<file path="config.mk">
export PLATFORM = ihp-sg13g2
export DESIGN_NAME = axi4_lite_master_arbiter
export DESIGN_NICKNAME = d
export VERILOG_FILES = /design/src/rtl/axi4_lite_master_arbiter.sv
export SDC_FILE = /design/constraint.sdc
export NUM_CORES = 1
export LEC_CHECK = 0
export ABC_CLOCK_PERIOD_IN_PS = 2800
export BUFFER_PORTS_ARGS = -buffer_cell sg13g2_buf_2
export CAP_MARGIN = 30
export CORE_MARGIN = 35
export CORE_UTILIZATION = 25
export DETAILED_ROUTE_END_ITERATION = 8
export GPL_TIMING_DRIVEN = 0
export PLACE_DENSITY_LB_ADDON = 0.12
export SYNTH_ARGS = -nofsm -noshare
export SYNTH_HDL_FRONTEND = slang
export SYNTH_SLANG_ARGS = --single-unit
</file>
<file path="constraint.sdc">
create_clock -name iCLK -period 2.8 [get_ports iCLK]
set_input_delay 0.28 -clock iCLK [delete_from_list [all_inputs] [get_ports iCLK]]
set_output_delay 0.28 -clock iCLK [all_outputs]
set_load 0.005 [all_outputs]
</file>
<file path="src/rtl/axi4_lite_master_arbiter.sv">
// axi4_lite_master_arbiter: round-robin sharing of one AXI4-Lite master port between two single-beat requesters
//   iCLK/iRST          : clock, asynchronous active-high reset
//   req_* / rsp_*      : per-requester command accept and completion pulses, shared response data
//   m_AW*/m_W*/m_B*    : AXI4-Lite write channels, one transaction at a time
//   m_AR*/m_R*         : AXI4-Lite read channels
module axi4_lite_master_arbiter #(
  parameter int ADDR_WIDTH = 32,
  parameter int DATA_WIDTH = 32,
  parameter logic [2:0] PROT = 3'b000
) (
  input  logic                        iCLK,
  input  logic                        iRST,
  input  logic [1:0]                  req_VALID,
  input  logic [1:0]                  req_WRITE,
  input  logic [2*ADDR_WIDTH-1:0]     req_ADDR,
  input  logic [2*DATA_WIDTH-1:0]     req_WDATA,
  input  logic [2*(DATA_WIDTH/8)-1:0] req_WSTRB,
  output logic [1:0]                  req_READY,
  output logic [1:0]                  rsp_VALID,
  output logic [DATA_WIDTH-1:0]       rsp_RDATA,
  output logic [1:0]                  rsp_RESP,
  output logic [ADDR_WIDTH-1:0]       m_AWADDR,
  output logic [2:0]                  m_AWPROT,
  output logic                        m_AWVALID,
  input  logic                        m_AWREADY,
  output logic [DATA_WIDTH-1:0]       m_WDATA,
  output logic [DATA_WIDTH/8-1:0]     m_WSTRB,
  output logic                        m_WVALID,
  input  logic                        m_WREADY,
  input  logic                        m_BVALID,
  input  logic [1:0]                  m_BRESP,
  output logic                        m_BREADY,
  output logic [ADDR_WIDTH-1:0]       m_ARADDR,
  output logic [2:0]                  m_ARPROT,
  output logic                        m_ARVALID,
  input  logic                        m_ARREADY,
  input  logic                        m_RVALID,
  input  logic [1:0]                  m_RRESP,
  input  logic [DATA_WIDTH-1:0]       m_RDATA,
  output logic                        m_RREADY
);
  localparam int SW = DATA_WIDTH/8;
  typedef enum logic [2:0] {IDLE, WR_ADDR_DATA, WR_RESP, RD_ADDR, RD_DATA} state_t;
  state_t state_q, state_d;
  logic owner_q, owner_d, last_grant_q, last_grant_d;
  logic aw_done_q, aw_done_d, w_done_q, w_done_d;
  logic [ADDR_WIDTH-1:0] addr_q, addr_d;
  logic [DATA_WIDTH-1:0] wdata_q, wdata_d, rdata_q, rdata_d;
  logic [SW-1:0] wstrb_q, wstrb_d;
  logic [1:0] resp_q, resp_d, rsp_valid_q, rsp_valid_d;
  logic grant, accept;
  // on a tie the requester that did not win last time is chosen
  assign grant  = (&req_VALID) ? ~last_grant_q : req_VALID[1];
  assign accept = (state_q == IDLE) && (|req_VALID);
  assign req_READY = (accept && !iRST) ? (grant ? 2'b10 : 2'b01) : 2'b00;
  assign m_AWVALID = (state_q == WR_ADDR_DATA) && !aw_done_q;
  assign m_WVALID  = (state_q == WR_ADDR_DATA) && !w_done_q;
  assign m_BREADY  = (state_q == WR_RESP);
  assign m_ARVALID = (state_q == RD_ADDR);
  assign m_RREADY  = (state_q == RD_DATA);
  assign m_AWADDR  = addr_q;
  assign m_ARADDR  = addr_q;
  assign m_WDATA   = wdata_q;
  assign m_WSTRB   = wstrb_q;
  assign m_AWPROT  = PROT;
  assign m_ARPROT  = PROT;
  assign rsp_VALID = rsp_valid_q;
  assign rsp_RDATA = rdata_q;
  assign rsp_RESP  = resp_q;
  always_comb begin
    state_d      = state_q;
    owner_d      = owner_q;
    last_grant_d = last_grant_q;
    addr_d       = addr_q;
    wdata_d      = wdata_q;
    wstrb_d      = wstrb_q;
    rdata_d      = rdata_q;
    resp_d       = resp_q;
    rsp_valid_d  = 2'b00;
    aw_done_d    = aw_done_q | (m_AWVALID & m_AWREADY);
    w_done_d     = w_done_q | (m_WVALID & m_WREADY);
    unique case (state_q)
      IDLE: if (accept) begin
        owner_d      = grant;
        last_grant_d = grant;
        addr_d       = grant ? req_ADDR[ADDR_WIDTH +: ADDR_WIDTH] : req_ADDR[0 +: ADDR_WIDTH];
        wdata_d      = grant ? req_WDATA[DATA_WIDTH +: DATA_WIDTH] : req_WDATA[0 +: DATA_WIDTH];
        wstrb_d      = grant ? req_WSTRB[SW +: SW] : req_WSTRB[0 +: SW];
        aw_done_d    = 1'b0;
        w_done_d     = 1'b0;
        state_d      = req_WRITE[grant] ? WR_ADDR_DATA : RD_ADDR;
      end
      WR_ADDR_DATA: state_d = (aw_done_d && w_done_d) ? WR_RESP : WR_ADDR_DATA;
      WR_RESP: if (m_BVALID) begin
        resp_d      = m_BRESP;
        rsp_valid_d = owner_q ? 2'b10 : 2'b01;
        state_d     = IDLE;
      end
      RD_ADDR: state_d = m_ARREADY ? RD_DATA : RD_ADDR;
      RD_DATA: if (m_RVALID) begin
        rdata_d     = m_RDATA;
        resp_d      = m_RRESP;
        rsp_valid_d = owner_q ? 2'b10 : 2'b01;
        state_d     = IDLE;
      end
      default: state_d = IDLE;
    endcase
  end
  always_ff @(posedge iCLK or posedge iRST) begin
    if (iRST) begin
      state_q      <= IDLE;
      owner_q      <= 1'b0;
      last_grant_q <= 1'b1;
      aw_done_q    <= 1'b0;
      w_done_q     <= 1'b0;
      addr_q       <= '0;
      wdata_q      <= '0;
      wstrb_q      <= '0;
      rdata_q      <= '0;
      resp_q       <= '0;
      rsp_valid_q  <= '0;
    end else begin
      state_q      <= state_d;
      owner_q      <= owner_d;
      last_grant_q <= last_grant_d;
      aw_done_q    <= aw_done_d;
      w_done_q     <= w_done_d;
      addr_q       <= addr_d;
      wdata_q      <= wdata_d;
      wstrb_q      <= wstrb_d;
      rdata_q      <= rdata_d;
      resp_q       <= resp_d;
      rsp_valid_q  <= rsp_valid_d;
    end
  end
endmodule

</file>
==> results.md, run 1 <==
* Number of nets with antenna violations after routing at 0
* Global-route wire length before repair at 47.5 mm
* Filler Cells Inserted at between 2000 and 2500
* Top Ports at 332
* Tap Count at 0
* Period utilization at 0.688
* Initial antenna violation count at 0
* Clock tree from TritonCTS: built
* Hold Crit Depth at 2
* Final HPWL DP at 30.7 mm
* Die Footprint at 68700 µm²
* Per-cell routed wire length at between 40 and 50 µm
* Most frequent cells after synthesis: dfrbpq_1 (111), inv_1 (71), o21ai_1 (70)
* Resize count post-CTS at 0
* Worst relative slew slack at 0.867
* Synthesis-to-layout area growth at 44.1%
* Post-Synthesis Mean Instance Area at approximately 20 µm²
* Chip height at 262 µm
* Root buffer cell: buf_8
* Largest net degree at the start of global routing at 17
* Fraction of final layout cells sized beyond drive strength 1 at 0.433
* Netlist cell types at 21
* Setup Fix Bufs, Post-CTS at 0
* Fraction of the yosys area taken by sequential cells at 0.589
* Pins over their fanout limit at 1
* Top post-synthesis cells by area: dfrbpq_1 (59%), a22oi_1 (8.0%), mux2_1 (7.3%)
* # H-tree levels at 4
* Worst clock skew on the final layout at 4.45 ps
* Row count at 50
* Arrival time at the worst endpoint at 1650 ps
* Diode count at 0
* RePlAce Congestion at 0.595
* Clk slew on worst S/H paths at 30 ps
* Synthesized flop and latch total at 111
* Critical path fanouts, max at 8
* Max Fclk at roughly 520 MHz
* Clock buffers created by TritonCTS at 17
* Die boundary width at 262 µm
* End of the worst hold path: state_q[2]
* Mapped cell area at a little over 9000 µm²
* R2r startpoint: state_q[0]
* Setup-failing EPs final at 0
* Final WS setup at 873 ps
* Total instance count after detailed placement at 845
* Run status: complete, but fails checks
* Most instantiated library cell after synthesis: dfrbpq_1
* DRC violations left at 0
* LEAKAGE at 1.53 µW
* Count of hold-fix buffers inserted at cts at 0
* Vias in the first global route at 5162
* Path class of the lowest-slack min-delay path: primary input to flop
* Post-synth top area cell: dfrbpq_1
* Initial drt markers at 206
* Synth Flop Type: dfrbpq_1
* Core area at 36300 µm²
* Initial Util at 0.254
* RSZ-0062 raised after global routing: false
* Power per unit of standard cell area at 529 nW/µm²
* Final routed wirelength across all metal layers at 35.2 mm
* Number of cells traversed by the worst register-to-register path at 9
* Top-area cell type share of the netlist area at 0.589
* Clock Sink Count at 111
* Worst r2r dst: m_WDATA[5]
* Critical setup path kind: flop to output pin
* Count of synthesis-stage warnings from yosys at 1
* Number of standard cells after synthesis at ~470
* Placement-stage cell area at 12600 µm²
* Final Max Slew Viols at 0
* Max Root-Sink Buffers at 2
* Final non-filler cell total at 863
* Launch instance of the worst min-delay path: m_RVALID
* Worst setup timing slack at the placement stage at 1160 ps
* Final global-route overflow total at 0
* Setup crit end kind: output pin
* Data required, critical path at 2520 ps
* Total negative slack at 0 ps
* Average via count per standard cell at 5.50
* Number of nets in the layout at 1047
* Overall routing resource usage at 0.0657
* Pin slew with the least headroom to its limit at 334 ps
* Violations in the final reports: max-fanout violations
* Detailed-route via count at 4749
* Worst ir drop on vdd at between 7 and 8 mV
* Startpoint Class: flop
* Number of buffer cells added on primary ports at between 300 and 400
* Final hold viol count at 0
* Time the final worst path needs with I/O delays and setup at 1930 ps
* Max_cap viols at 0
* Final Core Density at 0.367
* Register-to-register setup slack at 1300 ps
* Later-pin clock latency in the skew report at around 300 ps
* Final Cell Area at 13300 µm²
* Number of search-and-repair iterations in the first detailed-routing pass at 6
through the flow:
step	hold slack, ps	total power (µW)
floorplan	236	4500
global placement	283	5730
detailed placement	283	5790
CTS	117	7140
global route	112	7440
finish	137	7040
critical path: stages, from the launching register on:
cell	delay [ps]
dfrbpq_1	180
buf_8	80
buf_1	150
nor3_2	180
and3_1	170
buf_8	110
buf_8	80
buf_1	170
and2_1	130
buf_2	90
per-layer routing:
| layer | global-route usage | vias up | wire length, µm |
|---|---|---|---|
| Metal1 | - | 2444 | - |
| Metal2 | 0.175 | 2251 | 20600 |
| Metal3 | 0.0962 | 54 | 14200 |
| Metal4 | 0 | 0 | 397 |
| Metal5 | 0 | - | 0 |
logic make-up after synthesis:
logic type | after synthesis | synth area share
AO/OA/AOI/OAI | 146 | 0.158
buffers and inverters | 137 | 0.142
flip-flops | 111 | 0.589
multiplexers | 37 | 0.0727
other | 1 | 0.000786
AND/OR/NAND/NOR | 37 | 0.0373
flip-flops by register name, indices dropped and copies added (netlist names):
register	flops
owner_q	1
rsp_RESP	2
rsp_VALID	2
w_done_q	1
m_ARADDR	32
m_WDATA	32
aw_done_q	1
m_WSTRB	4
state_q	3
last_grant_q	1
rsp_RDATA	32
report_power, final:
part / total, µW / switching (µW) / internal (µW)
combinational: 2250 / 1050 / 1200
sequential: 3460 / 273 / 3190
clock: 1320 / 467 / 857
total: 7040 / 1790 / 5240
final cells by class:
| cell class | count | area (µm²) | share of cell area |
|---|---|---|---|
| Clock buffer | 17 | 749 | 0.0563 |
| Sequential cell | 111 | 5440 | 0.409 |
| Tie cell | 6 | 43.5 | 0.00327 |
| Clock inverter | 1 | 5.44 | 0.000409 |
| Inverter | 71 | 386 | 0.0290 |
| Timing Repair Buffer | 371 | 3280 | 0.247 |
| Multi-Input combinational cell | 220 | 2470 | 0.186 |
| Buffer | 66 | 927 | 0.0697 |
how the worst max path moves through the flow:
| stage | from | to | depth (start not counted) |
|---|---|---|---|
| 2_1_floorplan | iRST | req_READY[0] | 2 |
| 3_3_place_gp | iRST | req_READY[0] | 4 |
| 3_5_place_dp | state_q[0] | req_READY[0] | 9 |
| 4_1_cts | state_q[0] | req_READY[0] | 9 |
| 5_1_grt | state_q[0] | req_READY[0] | 9 |
| 6_report | state_q[0] | req_READY[0] | 9 |
layout by cell type (no fill, tap or decap):
master    instances
inv_1            72
nor2b_1           4
mux2_1           37
a22oi_1          68
nor3_2            3
nor3_1            4
a21o_1            3
buf_4             1
buf_2           325
nor2_1            6
a21oi_1           5
buf_8            28
and2_1            4
nand2_1           6
and3_1            2
nand2b_1          6
buf_1            84
dfrbpq_1        111
nor2_2            1
tielo             6
o21ai_1          70
or2_1             1
buf_16           16
Power figures use the tool's default switching activity.
==> run 2: changes to the inputs <==
Settings changed: ABC_CLOCK_PERIOD_IN_PS 2800 to 1800.
Clock period 2.8 ns to 1.8 ns, I/O delays scaled along.
==> results.md, run 2 (same netlist as run 1, synthesis figures left out) <==
* Run status: complete, but fails checks (unchanged)
* Violations in the final reports: max-fanout violations (unchanged)
* Die boundary width at 262 µm (unchanged)
* Number of buffer cells added on primary ports at 325 (unchanged)
* Longest individual stage delay on the worst path at 180 ps (about the same)
* Clk slew on worst S/H paths at 30 ps (about the same)
* Area of the multi-input gates at 2470 µm² (unchanged)
* Final routed wirelength across all metal layers at 35.7 mm (was 35.2 mm)
* Later-pin clock latency in the skew report at 310 ps (was 300 ps)
* Global-route wire length before repair at 47.3 mm (was 47.5 mm)
* Crit-path most repeated cell: buf_8 (unchanged)
* Number of gates on the worst path with buffers counted at 9 (unchanged)
* Max_cap viols at 0 (unchanged)
* Number of nets in the layout at 1079 (was 1047)
* Part of the total power dissipated in the clock network at 0.186 (was 0.188)
* Critical path fanouts, max at 8 (unchanged)
* Pins over their fanout limit at 1 (unchanged)
* Worst clock skew on the final layout at 17.4 ps (was 4.45 ps)
* Arrival time at the worst endpoint at 1410 ps (was 1650 ps)
* Share of total power in sequential cells at 0.490 (was 0.492)
* Clock buffers created by TritonCTS at 17 (unchanged)
* Diode count at 0 (unchanged)
* Final hold viol count at 0 (unchanged)
* Hold Crit Depth at 2 (unchanged)
* # H-tree levels at 4 (unchanged)
* Period utilization at 0.881
* Worst path bufs/invs at 6 (unchanged)
* Worst relative slew slack at 0.858 (was 0.867)
* Tap Count at 0 (unchanged)
* Largest net degree at the start of global routing at 17 (unchanged)
* Max Root-Sink Buffers at 2 (unchanged)
* Gate power share at 0.324 (was 0.320)
* Vias in the first global route at 5163 (was 5162)
* Path class of the lowest-slack min-delay path: primary input to flop (unchanged)
* Final global-route overflow total at 0 (unchanged)
* Psw at 2800 µW (was 1790 µW)
* Die Footprint at 68700 µm² (unchanged)
* Detailed-route via count at 4924 (was 4749)
* Final non-filler cell total at 895 (was 863)
* Fraction of final layout cells sized beyond drive strength 1 at 0.420 (was 0.433)
* Cell breakdown of the critical path: buf_8, buf_2, nor3_2, and3_1, buf_8, buf_8, inv_1, nor3_2, buf_2 (was buf_8, buf_1, nor3_2, and3_1, buf_8, buf_8, buf_1, and2_1, buf_2)
* LEAKAGE at 1.50 µW (was 1.53 µW)
* Overall routing resource usage at 0.0656 (was 0.0657)
* Clock tree from TritonCTS: built (unchanged)
* Initial antenna violation count at 0 (unchanged)
* Setup-failing EPs final at 0 (unchanged)
* Final Max Slew Viols at 0 (unchanged)
* Power per unit of standard cell area at 795 nW/µm² (was 529 nW/µm²)
* Time the final worst path needs with I/O delays and setup at roughly 1600 ps
* Root buffer cell: buf_8 (unchanged)
* Initial Util at 0.254 (unchanged)
* Setup crit end kind: output pin (unchanged)
* Commonest non-fill, non-tap cells in the layout: buf_2 (326), dfrbpq_1 (111), buf_1 (83) (was buf_2 (325), dfrbpq_1 (111), buf_1 (84))
* Number of search-and-repair iterations in the first detailed-routing pass at 4 (was 6)
* DRC violations left at 0 (unchanged)
* Row count at 50 (unchanged)
* Top Ports at 332 (unchanged)
* Worst ir drop on vdd at 10.6 mV (was 7.62 mV)
* Internal power component at 8200 µW (was 5240 µW)
* Synthesis-to-layout area growth at 49.8% (was 44.1%)
* Pin slew with the least headroom to its limit at 356 ps (was 334 ps)
* Average via count per standard cell at 5.50 (about the same)
* Chip height at 262 µm (unchanged)
* Clock Sink Count at 111 (unchanged)
* Net switching share of the total power at 0.255 (about the same)
* Filler Cells Inserted at 2328 (was 2335)
* Number of cells traversed by the worst register-to-register path at 5 (was 9)
* Startpoint Class: flop (unchanged)
* RePlAce Congestion at 0.605 (was 0.595)
* Initial drt markers at 224 (was 206)
* Register area at 5440 µm² (unchanged)
* Per-cell routed wire length at 39.8 µm (was 40.8 µm)
* Critical setup path kind: flop to output pin (unchanged)
* Core area at 36300 µm² (unchanged)
* Largest delay share family, worst path: buffers and inverters (unchanged)
* Most common cell after layout, fill and taps aside: buf_2 (unchanged)
* Final HPWL DP at 30.9 mm (was 30.7 mm)
* Crit path max-delay cell type: dfrbpq_1 (unchanged)
* Data required, critical path at 1620 ps (was 2520 ps)
* Placement-stage cell area at 12500 µm² (was 12600 µm²)
* Number of nets with antenna violations after routing at 0 (unchanged)
* Final Cell Area at 13800 µm² (was 13300 µm²)
* Max Fclk at 631 MHz
* RSZ-0062 raised after global routing: false (unchanged)
* Total instance count after detailed placement at 844 (was 845)
[run 2: cell count changes in the layout (fill, tap and decap cells not counted)]
cell | before | now
dlygate4sd3_1 | 0 | 32
buf_1 | 84 | 83
buf_2 | 325 | 326
inv_2 | 0 | 1
inv_1 | 72 | 71
[run 2: final cells by class]
cell class              count  area share
flip-flops and latches    111       0.393
clock inverters             1    0.000393
tie cells                   6     0.00315
inverters                  71      0.0281
plain buffers              66      0.0670
repair buffers            403       0.275
clock buffers              17      0.0542
multi-input cells         220       0.179
[run 2: through the flow]
stage                     hold WS, ps  worst slack [ps]  total power (µW)  utilization  setup TNS (ps)
after global routing            0.366              51.7             11600        0.381               0
after detailed placement          284               273              9020        0.346               0
final                            68.2               215             11000        0.381               0
after global placement            282              -110              8890        0.337           -7600
after floorplan                   236               396              6980            -               0
after CTS                        3.22               102             11100        0.367               0
[run 2: path summary, 6_finish.rpt]
path                                 start       endpoint  slack [ps]
worst min-delay path            m_RDATA[1]   rsp_RDATA[1]          70
worst min register to register     owner_q   rsp_VALID[0]         260
worst max register to register  state_q[2]   rsp_RDATA[7]         340
worst max-delay path            state_q[0]   req_READY[1]         210
min in group asynchronous             iRST     m_WDATA[8]         250
max in group asynchronous             iRST  rsp_RDATA[15]         840
[run 2: power by group through the flow]
stage | Combinational, µW | Clock, µW | Sequential, µW
after floorplan | 1630 | 0 | 5350
after global placement | 3480 | 0 | 5410
after detailed placement | 3590 | 0 | 5430
after CTS | 3600 | 2110 | 5400
after global routing | 3940 | 2210 | 5490
final | 3560 | 2050 | 5390
[run 2: timing repair]
item | 4_1_cts | 5_1_grt
gates resized for setup | 0 | 1
setup endpoints to repair | 0 | 1
setup buffers | 0 | 1
hold buffers | 0 | 32
hold endpoints to repair | 0 | 31
[run 2: layer usage]
metal / share of wire / track usage / wire, µm / up-vias
Metal5: 0 / 0 / 0 / -
Metal4: 0.015 / 0 / 534 / 0
Metal1: - / - / - / 2500
Metal2: 0.55 / 0.163 / 19500 / 2354
Metal3: 0.44 / 0.105 / 15600 / 70
